--- src/rtl/pipe_stage_skid_pkg.sv ---
// Shared pipeline package: default widths and the skid-stage state encoding.
// Imported by every pipeline stage that carries a payload through a skid buffer.
package pipe_stage_skid_pkg;

   localparam int unsigned PIPE_DATA_W  = 32;
   localparam int unsigned PIPE_N_STALL = 2;
   localparam int unsigned PIPE_CNT_W   = 16;

   typedef enum logic [1:0] {
      ST_EMPTY = 2'd0,
      ST_ONE   = 2'd1,
      ST_FULL  = 2'd2
   } skid_state_e;

endpackage

--- src/rtl/pipe_stage_skid.sv ---
// Two-entry skid pipeline stage with stall, flush (irq/clr) and stall counter.
// Ports: clk, rst (sync, active high); in_valid/in_ready/in_data upstream;
// out_valid/out_ready/out_data downstream; stall[N_STALL], irq, clr control;
// stall_cnt saturating count of cycles stalled while holding data.
module pipe_stage_skid
   import pipe_stage_skid_pkg::*;
#(
   parameter int unsigned DATA_W  = PIPE_DATA_W,
   parameter int unsigned N_STALL = PIPE_N_STALL,
   parameter int unsigned CNT_W   = PIPE_CNT_W
) (
   input  logic               clk,
   input  logic               rst,
   input  logic               in_valid,
   output logic               in_ready,
   input  logic [DATA_W-1:0]  in_data,
   input  logic [N_STALL-1:0] stall,
   input  logic               irq,
   input  logic               clr,
   output logic               out_valid,
   input  logic               out_ready,
   output logic [DATA_W-1:0]  out_data,
   output logic [CNT_W-1:0]   stall_cnt
);

   skid_state_e       state_q, state_d;
   logic [DATA_W-1:0] main_q, main_d;
   logic [DATA_W-1:0] skid_q, skid_d;
   logic [CNT_W-1:0]  cnt_q, cnt_d;

   logic stall_eff;
   logic flush;
   logic push;
   logic pop;

   // irq overrides any stall source; it flushes instead.
   assign stall_eff = (|stall) && !irq;
   assign flush     = irq || clr;

   assign in_ready  = (state_q != ST_FULL) && !stall_eff;
   assign out_valid = (state_q != ST_EMPTY) && !stall_eff;
   assign out_data  = main_q;
   assign stall_cnt = cnt_q;

   assign push = in_valid && in_ready && !flush;
   assign pop  = out_valid && out_ready && !flush;

   always_comb begin
      state_d = state_q;
      main_d  = main_q;
      skid_d  = skid_q;
      if (flush) begin
         state_d = ST_EMPTY;
         main_d  = '0;
         skid_d  = '0;
      end else begin
         case (state_q)
            ST_EMPTY: begin
               if (push) begin
                  main_d  = in_data;
                  state_d = ST_ONE;
               end
            end
            ST_ONE: begin
               if (push && pop) begin
                  main_d = in_data;
               end else if (push) begin
                  skid_d  = in_data;
                  state_d = ST_FULL;
               end else if (pop) begin
                  state_d = ST_EMPTY;
               end
            end
            ST_FULL: begin
               if (pop) begin
                  main_d  = skid_q;
                  skid_d  = '0;
                  state_d = ST_ONE;
               end
            end
            default: begin
               state_d = ST_EMPTY;
               main_d  = '0;
               skid_d  = '0;
            end
         endcase
      end
   end

   // Counts stalled-while-occupied cycles; flush does not clear it.
   always_comb begin
      cnt_d = cnt_q;
      if (stall_eff && (state_q != ST_EMPTY) && (cnt_q != {CNT_W{1'b1}})) begin
         cnt_d = cnt_q + {{(CNT_W-1){1'b0}}, 1'b1};
      end
   end

   always_ff @(posedge clk) begin
      if (rst) begin
         state_q <= ST_EMPTY;
         main_q  <= '0;
         skid_q  <= '0;
         cnt_q   <= '0;
      end else begin
         state_q <= state_d;
         main_q  <= main_d;
         skid_q  <= skid_d;
         cnt_q   <= cnt_d;
      end
   end

endmodule

--- config.mk ---
export PLATFORM = ihp-sg13g2
export DESIGN_NAME = pipe_stage_skid
export DESIGN_NICKNAME = d
export VERILOG_FILES = /design/src/rtl/pipe_stage_skid_pkg.sv /design/src/rtl/pipe_stage_skid.sv
export SDC_FILE = /design/constraint.sdc
export NUM_CORES = 1
export LEC_CHECK = 0
export BUFFER_PORTS_ARGS = -buffer_cell sg13g2_buf_2
export CAP_MARGIN = 30
export CORE_MARGIN = 20
export CORE_UTILIZATION = 30
export DETAILED_ROUTE_END_ITERATION = 10
export PLACE_DENSITY = 0.61
export SYNTH_ARGS = -nofsm -noshare
export SYNTH_HDL_FRONTEND = slang
export SYNTH_SLANG_ARGS = --single-unit
--- constraint.sdc ---
create_clock -name clk -period 1.2 [get_ports clk]
set_input_delay 0.24 -clock clk [delete_from_list [all_inputs] [get_ports clk]]
set_output_delay 0.24 -clock clk [all_outputs]
set_load 0.03 [all_outputs]
After elaboration in Yosys (flattened, before gate mapping). Index checks and enable logic that the tools add are counted.

Add/subtract/negate cells: 1. Equal/unequal tests: 10. Mux-type cells: 13. Bitwise logic cells: 1. Reduce and logical (&&, ||, !) cells: 21.

Operator list (count): 32-bit case mux with 3 select lines (2); 32-bit two-way mux (5); 16-bit by 1-bit adder with 16-bit output (second input constant) (1); 16-bit != test (second input constant) (1); 2-bit != test (second input constant) (6); 1-bit logical AND (10); 2-bit two-way mux (5); 4-bit AND reduction (2); 2-bit case mux with 3 select lines (1); 2-bit OR reduction (2); 1-bit logical NOT (3); 3-bit != test (second input constant) (1); 3-bit AND reduction (1); 2-bit by 1-bit == test with 1-bit output (second input constant) (1); 2-bit == test (second input constant) (1); 2-bit logical NOT (1); 2-bit nonzero test (1); 1-bit logical OR (1); 1-bit NOT (1).

Register bits: 82. Output and inout port bits: 50.

Longest topological paths before layout. Gate-level depths: netlist of run 1.

Depth in word-level cells: 10. Gate-level depth with buffers: 8.

Worst setup path before layout of run 1. OpenSTA, ideal clock, no wires.

Kind: register to register. Start: register cnt_q[0], in the netlist stall_cnt[0]. End: register cnt_q[12], in the netlist stall_cnt[12]. Library setup time: 138 ps. Arrival time: 1106 ps. Slack: -44 ps. Cell stages (with the launch flop): 7. Path buffers: 1. Period minus slack after synthesis: 1244 ps. Cell sequence: dfrbpq_1 > nand3_1 > nor2_1 > and3_1 > buf_8 > nand4_1 > a221oi_1.

Longest elaborated chain between the ends: 2. Elaborated cells between the ends (all ways): 3. Classes of those cells: add/sub (1); eq/ne (1); reduce/logical (1).

Ends and longest elaborated chain: start, declared (RTL line pipe_stage_skid.sv:29) `logic [CNT_W-1:0] cnt_q, cnt_d;`; start signal, assigned (RTL line pipe_stage_skid.sv:108) `cnt_q <= cnt_d;`; branches (longest 2 deep; another with 16-bit by 1-bit adder with 16-bit output).

Parallel ways; which one is timed is not known. A chain may end at the register's enable or synchronous reset.

Final worst setup path of run 1.
Start: input port stall[1]. End: output port out_valid.

Longest elaborated chain between the ends: 4.

Ends and longest elaborated chain: start, declared (RTL line pipe_stage_skid.sv:17) `input logic [N_STALL-1:0] stall,`; 2-bit OR reduction (RTL line pipe_stage_skid.sv:37) `assign stall_eff = (|stall) && !irq;`; 1-bit logical AND (RTL line pipe_stage_skid.sv:37); 1-bit logical NOT (RTL line pipe_stage_skid.sv:41) `assign out_valid = (state_q != ST_EMPTY) && !stall_eff;`; 1-bit logical AND (RTL line pipe_stage_skid.sv:41); end, declared (RTL line pipe_stage_skid.sv:20) `output logic out_valid,`.

No other way between the ends.

==> results by group, run 1 <==
STA
  • Max Clock Skew: between 0.002 and 0.003 ns
  • Final Critical Period: between 1 and 1.5 ns
  • Pins over their slew limit: 0
  • Fmax: 856.4 MHz
  • Unrepaired setup endpoints after global routing: yes
  • Fin. Hold Viols: 0
  • Max_slew headroom: 90.75%
  • Slew @ Worst Pin: between 0.2 and 0.25 ns
  • Fin crit share: between 90 and 100%
  • Setup-failing EPs final: 0
  • Max-fanout violation count: 1

Clocking
  • H-Tree Level Count: 4
  • CTS Sinks: slightly above 80
  • Clk slew on worst S/H paths: 0.03 ns
  • Inserted Clock Buffers: 17
  • Clock root buffer: buf_8
  • Clock tree buffer depth: 2
  • TritonCTS clock tree: built
  • Worst-Skew Late Latency: ~0.30 ns

Synth
  • Sequential-to-total area share from yosys stat: 54.43%
  • Synth cell types: 29
  • Cells after Synth: 444
  • Avg Synthesized Cell Area: ~17 um2
  • Mapped Area: around 7400 um2
  • Synthesis Warnings: 1
  • Synthesized flop and latch total: 82

Cells and area
  • Commonest non-fill, non-tap cells in the layout: buf_2 (101), tiehi (82), dfrbpq_1 (80)
  • Antenna Cells: 0
  • Layout cell share with drive strength beyond 1: 26.14%
  • Area growth syn-to-layout: 38.52%
  • Most common cell after layout, fill and taps aside: buf_2
  • Fin area: between 10000 and 15000 um2
  • Non-Filler Instances: 700
  • Layout Nets: about 730

Die
  • Initial Utilization: 31.20%
  • Die ar.: between 30000 and 40000 um2
  • Die Y: ~200 um
  • Core Region: 23660 um2
  • Num tapcells: 0
  • I/O pins: 90
  • Row count: 40
  • Die X: 196.9 um

Hold path
  • Hold EP: skid_q[12]
  • Hold WC Path Type: input pin to flip-flop
  • Hold Path Origin: in_data[12]
  • Worst hold stages: 3

Power and ir drop
  • Pwr dens: 671.9 nW/um2
  • Leakage: just under 900 nW
  • VDD IR max: approximately 13 mV

Worst setup path
  • RR Startpoint: state_q[1]
  • CP most frequent cell: buf_2
  • CP endpoint kind: primary output
  • Startpoint types: input pin
  • Flop2flop setup slack: 0.05 ns
  • Cells on worst reg2reg path: 8
  • CP Class: input pin to primary output
  • Arr. time, crit path: 0.93 ns
  • CP required: 0.96 ns
  • Crit-path max FO: 4
  • Reg2reg end: out_data[15]
  • Maximum single-stage delay on the critical path: 0.14 ns
  • Cell Chain, Critical Path: buf_2 > buf_1 > nor2_2 > buf_2 > nor2_1 > nor2_1 > buf_2
  • Slowest CP cell: buf_2

Route
  • DRT iter0 DRCs: between 150 and 200
  • WL Metal4: around 220 um
  • Via density per instance: between 5 and 6
  • Drt drc: 0
  • Wl on Metal2: roughly 8.7 mm
  • Drt first pass iters: 4
  • Wire length per cell: ~23 um
  • DRT Wirelength: about 16 mm
  • Antenna-violating nets left: 0
  • Metal3 wire len: a little over 7 mm
  • DR vias: between 3000 and 4000

GRT
  • Total grt overflow: 0
  • Vias in the first global route: between 3000 and 4000
  • GR Util All Layers: under 10%
  • Largest net degree at the start of global routing: 17
  • Antenna violations before repair: 0
  • First-pass GRT wire length: 25.38 mm

Place
  • Port bufs: 89
  • Placer Congestion: ~0.53
  • Final HPWL DP: around 13 mm
  • Placed cells: around 660
  • Placed instance area: slightly above 9000 um2

Job
  • Number of max-cap violations: 0

Outcome
  • Status: finished with violations
  • Failing checks: fanout limit
==> layer usage <==
| layer | vias to the layer above | part of all wire [%] | track usage, % |
|---|---|---|---|
| Metal1 | 1998 | - | - |
| Metal2 | 1636 | 54 | 14.10 |
| Metal3 | 44 | 45 | 9.511 |
| Metal4 | 0 | 1.3 | 0 |
| Metal5 | - | 0 | 0 |
==> worst max path at each step <==
stage / cells past startpoint / to / startpoint / slack, ns
6_report: 7 / out_valid / stall[1] / 0.03
5_1_grt: 8 / out_data[15] / state_q[1] / -0.04
4_1_cts: 5 / in_ready / state_q[1] / 0.006
3_5_place_dp: 8 / out_data[10] / stall[0] / -0.21
3_3_place_gp: 8 / out_data[22] / stall[0] / -0.16
2_1_floorplan: 6 / stall_cnt[12] / stall_cnt[0] / 0.002
==> where the power goes <==
| group | switching [mW] | total, mW | internal [mW] |
|---|---|---|---|
| clock | 0.922 | 2.95 | 2.03 |
| combinational | 0.124 | 0.209 | 0.0854 |
| sequential | 0.00153 | 3.71 | 3.71 |
==> through the flow <==
stage | worst slack (ns) | setup TNS, ns | utilization [%] | hold slack [ns] | power [mW]
after floorplan | 0.002034 | 0 | - | 0.2763 | 3.828
after global placement | -0.1633 | -8.310 | 39.23 | 0.2890 | 3.938
after detailed placement | -0.2110 | -10.31 | 39.23 | 0.2910 | 3.941
after CTS | 0.006178 | 0 | 42.85 | 0.08056 | 6.921
after global routing | -0.04441 | -0.3089 | 43.21 | 0.08227 | 7.058
final | 0.03232 | 0 | 43.21 | 0.1050 | 6.870
==> flip-flops by register name (all words and copies together), names as in the netlist <==
register and flops:
out_data 32, skid_q 32, stall_cnt 16, state_q 2
==> cell usage after synthesis (all sizes together) <==
cell type | n | area [um2]
dfrbpq | 82 | 4017
nor3 | 73 | 669.5
nor2 | 48 | 355.6
o21ai | 41 | 372.0
inv | 39 | 212.3
nand2 | 36 | 373.8
buf | 30 | 317.5
nor2b | 21 | 190.5
a221oi | 18 | 261.3
a21oi | 13 | 117.9
nand3 | 9 | 81.65
and2 | 8 | 72.58
and3 | 6 | 76.20
nand4 | 5 | 54.43
nor4 | 3 | 65.32
and4 | 2 | 29.03
nand2b | 2 | 23.59
or2 | 2 | 18.14
xor2 | 2 | 29.03
a21o | 1 | 12.70
a22oi | 1 | 10.85
or3 | 1 | 12.70
tiehi | 1 | 7.258
==> logic make-up (layout without fill, tap and decap cells) <==
group | Yosys count | count (layout) | share of synthesized area, %
compound gates | 74 | 74 | 10.50
xor+xnor | 2 | 2 | 0.3933
buf+inv | 69 | 244 | 7.178
flops | 82 | 82 | 54.43
other cells | 1 | 82 | 0.09833
simple gates | 216 | 216 | 27.41
==> area by class of cell <==
type	instances	area (um2)
timing repair buffer	174	1724
inverter	39	212.3
clock inverter	14	76.20
fill	1481	13440
multi-input combinational	292	2847
sequential	82	4021
clock buffer	17	749.3
tie	82	595.1
==> timing repair <==
item                                    4_1_cts  5_1_grt
hold buffers                                  0        0
cloned                                        0        0
pin swaps                                     3        8
setup buffers                                 2        5
gates resized for setup                       6       10
endpoints found under the setup margin       14       43
==> critical path: cells and delay by family <==
family	cells	cell delay (ns)
buffers and inverters	4	0.40
and+or+nand+nor	3	0.29
No activity file was read; power rests on OpenSTA's default activity.
==> run 2: changes to the inputs <==
Settings changed: CORE_UTILIZATION 30 to 50, PLACE_DENSITY 0.61 to 0.88.
==> run 2 against run 1 <==
  * The run still ends with fanout limit unresolved
  * Combinational power increased by 4%
  * Utilization increased by 27 points
  * Sequential power about the same
  * Design area decreased by 3.1%
  * Die area decreased by 33%
  * Final cell count decreased by 0.86%
  * Clock power decreased by 39%
==> results by group, run 2 (synthesis gave the netlist of run 1 again) <==
Outcome
  • Status: finished with violations (unchanged)
  • Failing checks: fanout limit (unchanged)

Clocking
  • Worst-Skew Late Latency: 0.33 ns (was 0.30 ns)
  • Clock tree buffer depth: 2 (unchanged)
  • TritonCTS clock tree: built (unchanged)
  • Clock root buffer: buf_4 (was buf_8)
  • Inserted Clock Buffers: 17 (unchanged)
  • Clk slew on worst S/H paths: 0.04 ns (was 0.03 ns)
  • CTS Sinks: 82 (unchanged)
  • H-Tree Level Count: 4 (unchanged)

Cells and area
  • Fillcell total: 667 (was 1481)
  • Commonest non-fill, non-tap cells in the layout: buf_2 (103), tiehi (82), dfrbpq_1 (79) (was buf_2 (101), tiehi (82), dfrbpq_1 (80))
  • Layout Nets: 722 (was 728)
  • Fin area: 9908 um2 (was 10220 um2)
  • Antenna Cells: 0 (unchanged)
  • Area growth syn-to-layout: 34.24% (was 38.52%)
  • Most common cell after layout, fill and taps aside: buf_2 (unchanged)
  • Layout cell share with drive strength beyond 1: 27.23% (was 26.14%)

STA
  • Pins over their slew limit: 0 (unchanged)
  • Max Clock Skew: 0.002327 ns (was 0.002687 ns)
  • Max-fanout violation count: 1 (unchanged)
  • Final Critical Period: 1.156 ns (was 1.168 ns)
  • Fin. Hold Viols: 0 (unchanged)
  • Setup-failing EPs final: 0 (unchanged)
  • Unrepaired setup endpoints after global routing: yes (unchanged)
  • Slew @ Worst Pin: 0.2710 ns (was 0.2320 ns)
  • Max_slew headroom: 89.19% (was 90.75%)
  • Setup TNS: 0 ns (unchanged)
  • Fmax: 865.3 MHz (was 856.4 MHz)
  • Fin crit share: 96.30% (was 97.31%)

Job
  • Number of max-cap violations: 0 (unchanged)

Die
  • Die ar.: 26080 um2 (was 38750 um2)
  • Die Y: 161.5 um (was 196.9 um)
  • I/O pins: 90 (unchanged)
  • Row count: 31 (was 40)
  • Core Region: 14170 um2 (was 23660 um2)
  • Die X: 161.5 um (was 196.9 um)
  • Initial Utilization: 52.07% (was 31.20%)
  • Num tapcells: 0 (unchanged)

Power and ir drop
  • Leakage: 328.1 nW (was 888.5 nW)
  • VDD IR max: 5.396 mV (was 13.01 mV)
  • Pwr dens: 577.2 nW/um2 (was 671.9 nW/um2)

Worst setup path
  • Arr. time, crit path: 1.35 ns (was 0.93 ns)
  • CP endpoint kind: flip-flop (was primary output)
  • CP Class: flip-flop to flip-flop (was input pin to primary output)
  • Crit-path max FO: 6 (was 4)
  • Startpoint types: flip-flop (was input pin)
  • CP required: 1.39 ns (was 0.96 ns)

GRT
  • Vias in the first global route: 3956 (was 3839)
  • First-pass GRT wire length: 26.56 mm (was 25.38 mm)
  • Largest net degree at the start of global routing: 17 (unchanged)
  • Antenna violations before repair: 0 (unchanged)
  • Total grt overflow: 0 (unchanged)
  • GR Util All Layers: 8.973% (was 5.778%)

Route
  • DRT Wirelength: 16.92 mm (was 16.15 mm)
  • DR vias: 3930 (was 3678)
  • Wire length per cell: 24.38 um (was 23.07 um)
  • DRT iter0 DRCs: 253 (was 182)
  • Via density per instance: 5.663 (was 5.254)
  • Drt drc: 0 (unchanged)
  • Antenna-violating nets left: 0 (unchanged)
  • Drt first pass iters: 4 (unchanged)

Hold path
  • Hold WC Path Type: input pin to flip-flop (unchanged)

Place
  • Placer Congestion: 0.5334 (was 0.5338)
  • Final HPWL DP: 13.09 mm (was 12.88 mm)
  • Port bufs: 89 (unchanged)
  • Placed instance area: 9270 um2 (was 9282 um2)
[run 2: what timing repair did]
action	in CTS	in global routing
setup buffers	7	3
hold buffers	0	0
gates resized for setup	5	14
pin swaps	4	10
setup endpoints to repair	5	19
[run 2: cell type report]
class	instances	area, um2	area share [%]
repair buffers	168	1756	17.73
inverters	39	214.1	2.161
clock buffers	17	391.9	3.955
multi-input cells	292	2852	28.79
flip-flops and latches	82	4023	40.60
tie cells	82	595.1	6.006
clock inverters	14	76.20	0.7691
[run 2: final timing paths]
path                                      to  slack, ns        from  depth (start not counted)
worst max-delay path            out_data[11]       0.04  state_q[1]                          7
worst min-delay path            stall_cnt[2]       0.06         rst                          2
worst max register to register  out_data[11]       0.04  state_q[1]                          7
worst min register to register    skid_q[20]       0.30  skid_q[20]                          2
[run 2: report_power, final]
group / internal, mW / switching, mW / total [mW]
clock network: 1.04 / 0.761 / 1.80
logic: 0.0884 / 0.129 / 0.217
registers: 3.70 / 0.00158 / 3.70
total: 4.83 / 0.891 / 5.72
[run 2: metrics by stage]
stage	power [mW]	cells	hold WS, ns	worst slack, ns	utilization [%]
floorplan	3.828	525	0.2763	0.002034	-
global placement	3.933	654	0.2873	-0.1432	65.40
detailed placement	3.939	654	0.2905	-0.2467	65.40
CTS	5.730	692	0.04640	0.006843	69.25
global route	5.870	694	0.03657	-0.004845	69.91
finish	5.719	694	0.06207	0.04439	69.91
[run 2: worst max-delay path, stage by stage, from the launching register on]
cell and delay (ns):
dfrbpq_2 0.21, nor2_2 0.04, or2_1 0.11, a221oi_1 0.18, buf_4 0.19, buf_8 0.09, a221oi_1 0.05, nor3_1 0.14
[run 2: per-layer routing]
| metal | GRT usage, % | routed length, um |
|---|---|---|
| Metal4 | 0.2271 | 868 |
| Metal2 | 24.49 | 9342 |
| Metal5 | 0 | 0 |
| Metal3 | 12.65 | 6711 |
==> run 3: changes to the inputs <==
Settings changed: RECOVER_POWER set to 50.
==> run 3 against run 2 <==
  * The run still ends with fanout limit unresolved
  * Sequential share of layout area up 0.32 points
  * Via count rose by 0.94%
  * Setup slack improved by 0.0016 ns
  * Clock skew rose by 0.00075 ns
  * Critical endpoint unchanged
  * Largest cell class unchanged
  * Largest power group unchanged
==> results by group, run 3 (synthesis gave the netlist of run 1 again) <==
Power and ir drop
  • Power, Total: 5.720 mW (was 5.719 mW)
  • Leakage: 326.3 nW (was 328.1 nW)
  • Pwr dens: 581.9 nW/um2 (was 577.2 nW/um2)
  • Sw Ratio: 15.61% (was 15.58%)
  • VDD IR max: 5.388 mV (was 5.396 mV)
  • Pint: 4.827 mW (was 4.828 mW)
  • Clock network power share: 31.5% (about the same)
  • NetSw: 0.8930 mW (was 0.8911 mW)
  • Fraction of power consumed by sequential logic: 64.7% (about the same)
  • Combinational power share: 3.8% (about the same)

STA
  • Setup-failing EPs final: 0 (unchanged)
  • Max-fanout violation count: 1 (unchanged)
  • Fin. Hold Viols: 0 (unchanged)
  • Pins over their slew limit: 0 (unchanged)
  • Slew @ Worst Pin: 0.2731 ns (was 0.2710 ns)
  • Fin crit share: 96.17% (was 96.30%)
  • Fmax: 866.5 MHz (was 865.3 MHz)
  • Worst hold slack: 0.06356 ns (was 0.06207 ns)
  • Max_slew headroom: 89.11% (was 89.19%)
  • Final Critical Period: 1.154 ns (was 1.156 ns)
  • Unrepaired setup endpoints after global routing: yes (unchanged)
  • Max Clock Skew: 0.003076 ns (was 0.002327 ns)

Job
  • Number of max-cap violations: 0 (unchanged)

Worst setup path
  • CP required: 1.40 ns (was 1.39 ns)
  • Flop2flop setup slack: 0.05 ns (was 0.04 ns)
  • CP Class: flip-flop to flip-flop (unchanged)
  • Cell Chain, Critical Path: nor2_2 > or2_1 > a221oi_1 > buf_4 > buf_8 > a221oi_1 > nor3_1 (unchanged)
  • Crit-path max FO: 6 (unchanged)
  • Arr. time, crit path: 1.35 ns (about the same)
  • RR Startpoint: state_q[1] (unchanged)
  • Maximum single-stage delay on the critical path: 0.22 ns (was 0.21 ns)
  • Reg2reg end: out_data[11] (unchanged)
  • CP most frequent cell: a221oi_1 (unchanged)
  • Slowest CP cell: dfrbpq_2 (unchanged)
  • CP endpoint kind: flip-flop (unchanged)
  • Cells on worst reg2reg path: 7 (unchanged)
  • Startpoint types: flip-flop (unchanged)

Die
  • Row count: 31 (unchanged)
  • Num tapcells: 0 (unchanged)
  • Die ar.: 26080 um2 (unchanged)
  • I/O pins: 90 (unchanged)
  • Die X: 161.5 um (unchanged)
  • Die Y: 161.5 um (unchanged)
  • Core Region: 14170 um2 (unchanged)
  • Initial Utilization: 52.07% (unchanged)

Clocking
  • CTS Hold Buffers Added: 0 (unchanged)
  • CTS Sinks: 82 (unchanged)
  • H-Tree Level Count: 4 (unchanged)
  • TritonCTS clock tree: built (unchanged)
  • Inserted Clock Buffers: 17 (unchanged)
  • Clk slew on worst S/H paths: 0.04 ns (about the same)
  • Clock root buffer: buf_4 (unchanged)
  • Clock tree buffer depth: 2 (unchanged)
  • Worst-Skew Late Latency: 0.33 ns (about the same)

Cells and area
  • Layout Nets: 722 (unchanged)
  • Area of the multi-input gates: 2852 um2 (unchanged)
  • Non-Filler Instances: 694 (unchanged)
  • Register area: 4023 um2 (unchanged)
  • Most common cell after layout, fill and taps aside: buf_1 (was buf_2)
  • Antenna Cells: 0 (unchanged)
  • Area growth syn-to-layout: 33.19% (was 34.24%)
  • Layout cell share with drive strength beyond 1: 21.04% (was 27.23%)
  • Commonest non-fill, non-tap cells in the layout: buf_1 (87), tiehi (82), dfrbpq_1 (79) (was buf_2 (103), tiehi (82), dfrbpq_1 (79))
  • Fillcell total: 687 (was 667)

Outcome
  • Status: finished with violations (unchanged)
  • Failing checks: fanout limit (unchanged)

Route
  • DR vias: 3967 (was 3930)
  • Drt drc: 0 (unchanged)
  • Via density per instance: 5.716 (was 5.663)
  • Drt first pass iters: 4 (unchanged)
  • Wire length per cell: 24.31 um (was 24.38 um)
  • DRT Wirelength: 16.87 mm (was 16.92 mm)
  • DRT iter0 DRCs: 255 (was 253)
  • Antenna-violating nets left: 0 (unchanged)

Hold path
  • Hold Path Origin: rst (unchanged)
  • Worst hold stages: 2 (unchanged)
  • Hold EP: stall_cnt[2] (unchanged)
  • Hold WC Path Type: input pin to flip-flop (unchanged)

GRT
  • Antenna violations before repair: 0 (unchanged)
  • First-pass GRT wire length: 26.56 mm (unchanged)
  • Total grt overflow: 0 (unchanged)
  • Largest net degree at the start of global routing: 17 (unchanged)
  • GR Util All Layers: 8.973% (unchanged)
  • Vias in the first global route: 3956 (unchanged)

Place
  • Final HPWL DP: 13.09 mm (unchanged)
  • Placer Congestion: 0.5334 (unchanged)
  • Port bufs: 89 (unchanged)
  • Placed cells: 654 (unchanged)
[run 3: how the worst max path moves through the flow]
stage	start	to	slack (ns)	cells after the start
after floorplan	stall_cnt[0]	stall_cnt[12]	0.002	6
after global placement	stall[0]	out_data[2]	-0.14	8
after detailed placement	stall[0]	out_data[1]	-0.25	8
after CTS	state_q[1]	in_ready	0.007	5
after global routing	state_q[1]	out_data[3]	-0.005	7
final	state_q[1]	out_data[11]	0.05	7
[run 3: critical path, delay by kind of cell, from the launching register on]
| family | cells | cell delay [ns] |
|---|---|---|
| AND/OR/NAND/NOR | 3 | 0.29 |
| flip-flops | 1 | 0.22 |
| AO/OA/AOI/OAI | 2 | 0.23 |
| buffers and inverters | 2 | 0.28 |
[run 3: timing repair]
action,4_1_cts,5_1_grt
endpoints found under the setup margin,5,19
cloned,0,0
setup buffers,7,3
resized for setup,5,14
pin swaps,4,10
[run 3: final cells by class]
cell class	instances	area share, %
clock buffer	17	3.987
clock inverter	14	0.7752
inverter	39	2.178
multi-input combinational	292	29.01
sequential	82	40.92
tie	82	6.054
timing repair buffer	168	17.07
[run 3: per-stage QoR]
step,cell area (um2),worst slack [ns],TNS [ns],util (%)
after floorplan,7972,0.002034,0,-
after global placement,9270,-0.1432,-5.742,65.40
after detailed placement,9270,-0.2467,-9.917,65.40
after CTS,9816,0.006843,0,69.25
after global routing,9830,-0.004845,-0.007909,69.35
final,9830,0.04599,0,69.35
[run 3: layer usage]
metal	GRT usage (%)	routed length (um)
Metal2	24.49	9258
Metal3	12.65	6750
Metal5	0	15
Metal4	0.2271	849
[run 3: power groups by stage]
| stage | sequential [mW] | clock, mW | combinational, mW |
|---|---|---|---|
| 2_1_floorplan | 3.74 | 0 | 0.0838 |
| 3_3_place_gp | 3.74 | 0 | 0.192 |
| 3_5_place_dp | 3.74 | 0 | 0.198 |
| 4_1_cts | 3.70 | 1.83 | 0.202 |
| 5_1_grt | 3.70 | 1.94 | 0.236 |
| 6_report | 3.70 | 1.80 | 0.217 |
